## config.mk

```make
export PLATFORM = asap7
export DESIGN_NAME = serial_add_sub_unit
export DESIGN_NICKNAME = d
export VERILOG_FILES = /design/src/rtl/serial_add_sub_unit.sv
export SDC_FILE = /design/constraint.sdc
export NUM_CORES = 1
export LEC_CHECK = 0
export BUFFER_PORTS_ARGS = -buffer_cell BUFx2_ASAP7_75t_R
export CORE_MARGIN = 2
export CORE_UTILIZATION = 40
export CORNER = WC
export CTS_CLUSTER_DIAMETER = 15
export CTS_CLUSTER_SIZE = 20
export DETAILED_ROUTE_END_ITERATION = 8
export GPL_ROUTABILITY_DRIVEN = 0
export PLACE_DENSITY = 0.68
export SETUP_SLACK_MARGIN = 15.0
export SYNTH_ARGS = -nofsm -noshare
export SYNTH_HDL_FRONTEND = slang
export SYNTH_SLANG_ARGS = --single-unit
```

## constraint.sdc

```tcl
# times in ps, capacitances in fF
create_clock -name clk -period 480 [get_ports clk]
set_input_delay 48 -clock clk [delete_from_list [all_inputs] [get_ports clk]]
set_output_delay 48 -clock clk [all_outputs]
set_load 2 [all_outputs]
```

## src/rtl/serial_add_sub_unit.sv

```systemverilog
// serial_add_sub_unit: bit-serial signed add/subtract with valid/ready request and result handshakes
module serial_add_sub_unit #(
  parameter int WIDTH = 8
) (
  input  logic             clk,
  input  logic             reset,
  input  logic             in_valid,
  output logic             in_ready,
  input  logic [WIDTH-1:0] A,
  input  logic [WIDTH-1:0] B,
  input  logic             Opcode,
  output logic             out_valid,
  input  logic             out_ready,
  output logic [WIDTH-1:0] Sum,
  output logic             Carry,
  output logic             Overflow
);
  localparam int CW = (WIDTH > 2) ? $clog2(WIDTH) : 1;
  typedef enum logic [1:0] {IDLE, BUSY, DONE} state_t;
  state_t state, next;
  logic [WIDTH-1:0] a, b, res;
  logic [CW-1:0] cnt;
  logic c, s, maj, last;
  assign s    = a[0] ^ b[0] ^ c;
  assign maj  = (a[0] & b[0]) | (a[0] & c) | (b[0] & c);
  assign last = cnt == CW'(WIDTH - 1);
  always_ff @(posedge clk)
    if (reset) state <= IDLE;
    else state <= next;
  always_comb begin
    in_ready  = state == IDLE;
    out_valid = state == DONE;
    next = state == IDLE ? (in_valid ? BUSY : IDLE) :
           state == BUSY ? (last ? DONE : BUSY) :
           (out_ready ? IDLE : DONE);
  end
  // subtraction is A + ~B + 1: B is inverted on capture and the +1 enters as the initial carry
  always_ff @(posedge clk)
    if (reset) begin
      a <= '0;
      b <= '0;
      res <= '0;
      c <= 1'b0;
      cnt <= '0;
      Sum <= '0;
      Carry <= 1'b0;
      Overflow <= 1'b0;
    end else if (state == IDLE && in_valid) begin
      a <= A;
      b <= B ^ {WIDTH{Opcode}};
      c <= Opcode;
      cnt <= '0;
    end else if (state == BUSY) begin
      a <= a >> 1;
      b <= b >> 1;
      res <= {s, res[WIDTH-1:1]};
      c <= maj;
      cnt <= cnt + 1'b1;
      if (last) begin
        Sum <= {s, res[WIDTH-1:1]};
        Carry <= maj;
        Overflow <= c ^ maj;
      end
    end
endmodule

```

==> results of run 1 <==
[kinds of logic (layout without fill, tap and decap cells)]
kind of cell | after synthesis | count (layout) | synth area share, %
DFF | 39 | 39 | 40.5
adders and majority gates | 1 | 1 | 0.728
AOI/OAI and AO/OA | 46 | 46 | 19.5
buffers and inverters | 65 | 78 | 16.1
and+or+nand+nor | 54 | 54 | 17.4
xor gates and xnor gates | 10 | 10 | 5.72
[sequential cells by signal, summed over array words and instances (netlist names)]
register,count
Carry,1
Overflow,1
Sum,8
a,8
b,8
c,1
cnt,3
res,7
state,2
[placed cells by master, fill, tap and decap left out]
cell type	instances
NOR2x1	7
OR4x1	1
DFFHQNx1	39
AND3x1	5
AO222x2	7
AND2x2	12
OR2x2	1
BUFx2	43
OAI21x1	2
INVx3	3
INVx1	32
OA21x2	6
FAx1	1
NAND2x2	1
AO21x1	7
NOR3x1	1
OR3x1	3
XNOR2x2	1
OA211x2	17
XOR2x2	9
NAND2x1	23
AO32x1	7
[routing by layer]
metal,track usage [%],vias up,wire length (µm)
M1,-,710,-
M2,7.86,855,179
M3,6.37,90,182
M4,2.12,23,47
M5,1.26,0,20
M6,0,0,0
M7,0,-,0
[tightest hold or removal path: stages]
cell    delay, ps
BUFx2          23
AND3x1         21
AO21x1         26
[path summary, 6_finish.rpt]
path,startpoint,endpoint,slack [ps],cells past startpoint
worst max-delay path,cnt[0],Carry,79,5
worst min-delay path,A[1],a[1],12,3
worst max register to register,cnt[0],Carry,79,5
worst min register to register,b[4],b[3],97,2
[final cells by class]
class	count	area [µm²]	area share, %
well taps	60	1.75	5.83
repair buffers	37	2.70	8.98
inverters	33	1.47	4.90
clock buffers	6	0.437	1.46
multi-input cells	111	12.2	40.5
clock inverters	2	0.146	0.485
flip-flops and latches	39	11.4	37.9
[power groups by stage]
stage	sequential [mW]	clock, mW	combinational, mW
after floorplan	0.0869	0	0.0224
after global placement	0.0872	0	0.0242
after detailed placement	0.0872	0	0.0243
after CTS	0.0839	0.0364	0.0244
after global routing	0.0842	0.0388	0.0259
final	0.0839	0.0360	0.0243
[repair_timing]
| action | CTS | global route |
|---|---|---|
| hold buffers | 1 | 1 |
| hold endpoints to repair | 2 | 1 |
| gates resized for setup | 0 | 0 |
[stage by stage]
stage	instance area, µm²	cells	worst slack, ps	utilization [%]
floorplan	28.1	215	122	-
global placement	29.3	278	94.9	43.5
detailed placement	29.3	278	88.1	43.5
CTS	30.0	287	79.5	44.5
global route	30.0	288	65.0	44.6
finish	30.0	288	79.5	44.6
==> run summary, run 1 <==
Status: finished, final reports clean
Clk buf depth: 2
Area growth from synthesis to layout: 7.07%
Synthesized instance count: 215
Least-Margin Pin Slew: 134 ps
Pwr Total: 0.144 mW
Router iterations before antenna repair: 4
CP bufs+invs: 1
Port buffer count: 32
Routed len/inst: 1.49 µm
RSZ-0062 raised after global routing: no
Async S/R FF share, synth: 0%
Critical path's top delay family: simple AND/OR/NAND/NOR gates
Die Ht: 12.4 µm
Gr ovfl total: 0
Vias/cell: 5.83
Sequential area share after synthesis: 40.5%
P_leak: 357 nW
Worst Hold Class: in -> reg
Sequential Power Share: 58.2%
Clock insertion delay at the later pin of the skew report: 78 ps
Setup TNS: 0 ps
H-tree level count: 2
Period Utilization, post-route: 83.4%
Post-synth top area cell: DFFHQNx1
Critical Path, Cell by Cell: OR3x1 -> OR3x1 -> BUFx2 -> NAND2x1 -> OA211x2
Ant. Diodes: 0
CTS clk-pin slew, worst paths: 53 ps
Worst rel slew slack: 58.3%
CP max-delay cell: DFFHQNx1
Core area: 67.4 µm²
CP max stage delay: 109 ps
Post-route ant nets: 0
Final Max Slew Viols: 0
Setup Viol. Count Final: 0
WHS: 12.1 ps
I/O pin count: 33
Worst EP arrival: 459 ps
Synth Flop Type: DFFHQNx1
Pwr dens: 4800 mW/mm²
Remaining DRCs: 0
Initial Utilization: 41.6%
Synth top area share: 40.5%
Routed WL: 430 µm
Fin. Hold Viols: 0
Initial DRC Count: 37
Crit end category: flop
Die Span X: 12.4 µm
CTS root buffer: BUFx2
Total CTS buffers: 5
Fmax: 2500 MHz
Synthesized area: 28.1 µm²
Max VDD drop: 1090 µV
Share of layout cells above drive strength 1: 43.9%
Most frequent cell after synthesis: DFFHQNx1
Sw Pwr: 0.0381 mW
Via count: 1678
Max Cap Viol: 0
Filler cells: 358
Ranking of synthesized cells by area: DFFHQNx1 41%, NAND2x1 7.2%, OA211x2 7.1%
Max FO, Critical Path: 18
Clock network power share: 25.0%
Post-DP HPWL: 327 µm
Yosys warnings: 1
CTS Sinks: 39
CTS tree: done
Cell-internal power: 0.106 mW
Synth top cells by count: 39 x DFFHQNx1, 32 x INVx1, 23 x NAND2x1
Die footprint: 153 µm²
Pin count of the biggest net entering global routing: 20
Mean Syn Cell Area: 0.130 µm²
Switching share of power: 26.4%
Number of global-route vias before repair: 1610
Worst Setup Path Type: reg -> reg
# rows: 30
Min cycle time layout: 401 ps
Critical Path RT: 539 ps
Layout Nets: 249
Seq cells post-synth: 39
Skew final: 7.00 ps
Yosys cell types: 24
Gate power share: 16.9%
First-pass GRT wire length: 721 µm
Post-synthesis net count: 237
CP dominant cell by count: OR3x1
GRT Util Overall: 3.58%
Setup crit start kind: flop
Postcts setup bufs: 0
Power figures use the tool's default switching activity.
==> run 2, diff against run 1 <==
--- a/config.mk
+++ b/config.mk
@@ -13,7 +13,7 @@
 export CTS_CLUSTER_SIZE = 20
 export DETAILED_ROUTE_END_ITERATION = 8
 export GPL_ROUTABILITY_DRIVEN = 0
-export PLACE_DENSITY = 0.68
+export PLACE_DENSITY = 0.7
 export SETUP_SLACK_MARGIN = 15.0
 export SYNTH_ARGS = -nofsm -noshare
 export SYNTH_HDL_FRONTEND = slang
==> constraint.sdc (replaced) <==
# times in ps, capacitances in fF
create_clock -name clk -period 340 [get_ports clk]
set_input_delay 34 -clock clk [delete_from_list [all_inputs] [get_ports clk]]
set_output_delay 34 -clock clk [all_outputs]
set_load 2 [all_outputs]
==> run summary, run 2 (synthesis gave the netlist of run 1 again) <==
Status: finished, final reports clean
Critical Path RT: 400 ps
H-tree level count: 2
Total CTS buffers: 5
Area growth from synthesis to layout: 16.8%
Routed WL: 457 µm
Number of global-route vias before repair: 1653
CP dominant cell by count: OR3x1
Setup TNS: 0 ps
GRT Util Overall: 3.67%
Period Utilization, post-route: 98.6%
Worst EP arrival: 395 ps
Reg2Reg Setup Slack: 5 ps
Levels on crit path: 5
Pwr dens: 7130 mW/mm²
Top Registers: Sum x8, a x8, b x8
Remaining DRCs: 0
Fmax: 2980 MHz
Ant. Diodes: 0
Routed len/inst: 1.46 µm
Via count: 1827
CTS clk-pin slew, worst paths: 65 ps
Setup crit start kind: flop
First-pass GRT wire length: 745 µm
Die Span X: 12.4 µm
P_leak: 417 nW
Max Cap Viol: 0
Filler cells: 339
Crit end category: flop
R2R cell count: 5
Final Max Slew Viols: 0
Share of layout cells above drive strength 1: 49.8%
CP max-delay cell: DFFHQNx1
Commonest non-fill, non-tap cells in the layout: 57 x BUFx2, 39 x DFFHQNx1, 32 x INVx1
WHS Path Cells: 3
CP bufs+invs: 1
WL M4: 45 µm
Vias/cell: 5.84
Initial Utilization: 41.6%
Most common cell after layout, fill and taps aside: BUFx2
CP max stage delay: 95 ps
Reg2reg end: Sum[7]
Critical Path, Cell by Cell: OR3x1 -> OR3x1 -> BUFx6f -> NAND2x1 -> OA211x2
Gr ovfl total: 0
I/O pin count: 33
Worst Hold Class: in -> reg
Final core occ: 48.6%
Post-DP HPWL: 337 µm
CTS tree: done
Final instance area: 32.8 µm²
Initial DRC Count: 36
Post-DP Area: 30.0 µm²
Hold Path End: a[0]
Layout Nets: 274
RSZ-0062 raised after global routing: yes
# rows: 30
CTS root buffer: BUFx2
Max VDD drop: 1790 µV
Critical path's top delay family: simple AND/OR/NAND/NOR gates
Router iterations before antenna repair: 2
Least-Margin Pin Slew: 103 ps
Core area: 67.4 µm²
Pin count of the biggest net entering global routing: 25
M2 wire length: 186 µm
Clock insertion delay at the later pin of the skew report: 82 ps
Worst rel slew slack: 67.9%
Min cycle time layout: 335 ps
Hold Startpoint: A[0]
Worst Setup Path Type: reg -> reg
Top Metal Used: M5
Fin. Hold Viols: 0
Max FO, Critical Path: 5
CTS Sinks: 39
Die footprint: 153 µm²
Skew final: 9.78 ps
M3 Wirelength: 195 µm
Setup Viol. Count Final: 0
Worst flop-to-flop path startpoint: cnt[1]
Port buffer count: 32
Clk buf depth: 2
Post-route ant nets: 0
Die Ht: 12.4 µm
run 2: worst reg2reg max path, stage by stage (launching register included):
cell and delay (ps):
DFFHQNx1 95, OR3x1 52, OR3x1 66, BUFx6f 43
NAND2x1 17, OA211x2 41
run 2: how the worst max path moves through the flow:
stage                start  endpoint  slack [ps]
global placement    cnt[1]    Sum[3]          20
CTS                 cnt[1]    Sum[7]           3
finish              cnt[1]    Sum[7]           5
global route        cnt[1]     Carry          -7
detailed placement  cnt[1]    Sum[2]          10
floorplan           cnt[0]    Sum[1]         -17
run 2: per-layer routing:
layer  track usage (%)  vias up
M1                   -      760
M2                8.27      956
M3                6.29       92
M4                1.81       19
M5                1.74        0
M6                   0        0
M7                   0        -
run 2: timing repair:
action | 4_1_cts | 5_1_grt
gates resized for setup | 7 | 2
hold endpoints to repair | 6 | 3
hold buffers | 8 | 3
pin swaps | 2 | 2
gates cloned | 1 | 1
setup endpoints to repair | 16 | 19
setup buffers | 4 | 3
run 2: where the power goes:
part / switching [mW] / internal (mW)
Combinational: 0.0167 / 0.0213
Sequential: 0.00334 / 0.115
Clock: 0.0387 / 0.0382
run 2: metrics by stage:
step | std cells | setup slack, ps | hold slack (ps) | total power, mW
6_report | 313 | 4.63 | 12.3 | 0.234
3_3_place_gp | 285 | 20.1 | 70.9 | 0.158
2_1_floorplan | 215 | -16.8 | 28.9 | 0.155
5_1_grt | 313 | -7.22 | 6.76 | 0.241
4_1_cts | 306 | 2.91 | 0.134 | 0.234
3_5_place_dp | 285 | 9.82 | 69.9 | 0.158
run 2: final cells by class:
class	instances	area, µm²	share of cell area (%)
clock buffer	6	0.802	2.45
clock inverter	2	0.204	0.623
inverter	33	1.47	4.49
multi-input combinational	111	12.3	37.5
sequential	39	11.4	34.7
tap	60	1.75	5.34
timing repair buffer	62	4.87	14.9
==> run 3, diff against run 2 <==
--- a/config.mk
+++ b/config.mk
@@ -9,6 +9,7 @@
 export CORE_MARGIN = 2
 export CORE_UTILIZATION = 40
 export CORNER = WC
+export CTS_BUF_LIST = BUFx4_ASAP7_75t_R
 export CTS_CLUSTER_DIAMETER = 15
 export CTS_CLUSTER_SIZE = 20
 export DETAILED_ROUTE_END_ITERATION = 8
==> run summary, run 3 (synthesis gave the netlist of run 1 again) <==
Status: finished, final reports clean
CTS tree: done
CTS Sinks: 39
Worst Setup Path Type: reg -> reg
Vias/cell: 5.72
Routed WL: 445 µm
Commonest non-fill, non-tap cells in the layout: 45 x BUFx2, 39 x DFFHQNx1, 32 x INVx1
RSZ-0062 raised after global routing: yes
Final core occ: 47.5%
Number of global-route vias before repair: 1630
Setup crit start kind: flop
Crit end category: flop
Clock insertion delay at the later pin of the skew report: 82 ps
Die Span X: 12.4 µm
CTS root buffer: BUFx4
Period Utilization, post-route: 97.8%
Pre-CTS setup slack: 9.82 ps
Max FO, Critical Path: 5
Worst flop-to-flop path startpoint: state[0]
Total CTS buffers: 5
Fin. Hold Viols: 0
Via count: 1746
Remaining DRCs: 0
Skew final: 6.14 ps
Setup Viol. Count Final: 0
Final Max Slew Viols: 0
Min cycle time layout: 332 ps
Setup crit start: state[0]
Hold Startpoint: A[7]
Post-DP HPWL: 337 µm
Post-route ant nets: 0
Least-Margin Pin Slew: 102 ps
Gr ovfl total: 0
Layout Nets: 266
Port buffer count: 32
Max VDD drop: 1620 µV
Share of layout cells above drive strength 1: 48.2%
Max Cap Viol: 0
P_leak: 404 nW
Initial DRC Count: 62
I/O pin count: 33
Ant. Diodes: 0
Die footprint: 153 µm²
Most common cell after layout, fill and taps aside: BUFx2
Pin count of the biggest net entering global routing: 25
Router iterations before antenna repair: 3
WHS: 4.70 ps
Routed len/inst: 1.46 µm
Pwr dens: 6890 mW/mm²
Initial Utilization: 41.6%
CTS clk-pin slew, worst paths: 38 ps
# rows: 30
Area growth from synthesis to layout: 14.0%
Die Ht: 12.4 µm
Clk buf depth: 2
Worst Hold Class: in -> reg
Worst rel slew slack: 68.2%
GRT Util Overall: 3.67%
Worst EP arrival: 393 ps
Critical Path RT: 401 ps
Reg2Reg Setup Slack: 8 ps
First-pass GRT wire length: 739 µm
Top Registers: Sum x8, a x8, b x8
Slack of the critical path: 7.58 ps
Core area: 67.4 µm²
Fmax: 3010 MHz
H-tree level count: 2
Pwr Total: 0.220 mW
Setup TNS: 0 ps
==> run 3: cell count changes in the layout (fill, tap and decap cells not counted), sizes merged <==
cell,change
BUF,-9
INV,+1
==> run 3: final timing paths <==
path / end / cells after the start
max: cnt[2] / 5
min reg2reg: b[3] / 2
min: a[7] / 4
max reg2reg: cnt[2] / 5
==> run 3: repair_timing <==
item / in CTS / in global routing
endpoints found under the setup margin: 11 / 20
gates resized for setup: 5 / 3
pin swaps: 2 / 4
hold endpoints to repair: 3 / 0
cloned: 1 / 0
hold buffers: 4 / 0
setup buffers: 2 / 5
==> run 3: metal layers <==
| layer | vias to the layer above | wire length [µm] | GRT usage [%] |
|---|---|---|---|
| M3 | 90 | 185 | 6.23 |
| M5 | 0 | 30 | 1.82 |
| M4 | 18 | 50 | 1.88 |
| M6 | 0 | 0 | 0 |
| M7 | - | 0 | 0 |
| M2 | 894 | 178 | 8.20 |
| M1 | 744 | - | - |
==> run 3: per-stage QoR <==
stage,instances,area [µm²]
2_1_floorplan,215,28.3
3_3_place_gp,285,30.0
3_5_place_dp,285,30.0
4_1_cts,300,31.5
5_1_grt,305,32.0
6_report,305,32.0
==> run 3: worst max-delay path, stage by stage (launching register included) <==
cell and delay (ps):
DFFHQNx1 111, BUFx3 47, BUFx6f 26, OR4x1 65, NAND2x1 24, AND3x1 37
==> run 3: report_power, final <==
| part | internal (mW) | switching (mW) | leakage, nW |
|---|---|---|---|
| Sequential | 0.115 | 0.00334 | 104 |
| Clock | 0.0251 | 0.0391 | 13.2 |
| Combinational | 0.0209 | 0.0165 | 287 |
| Total | 0.161 | 0.0590 | 404 |
==> run 3: layout make-up <==
| class | instances | area, µm² |
|---|---|---|
| timing repair buffer | 54 | 4.30 |
| tap | 60 | 1.75 |
| multi-input combinational | 111 | 12.3 |
| inverter | 33 | 1.47 |
| fill | 334 | 35.4 |
| clock inverter | 3 | 0.292 |
| sequential | 39 | 11.4 |
| clock buffer | 5 | 0.510 |
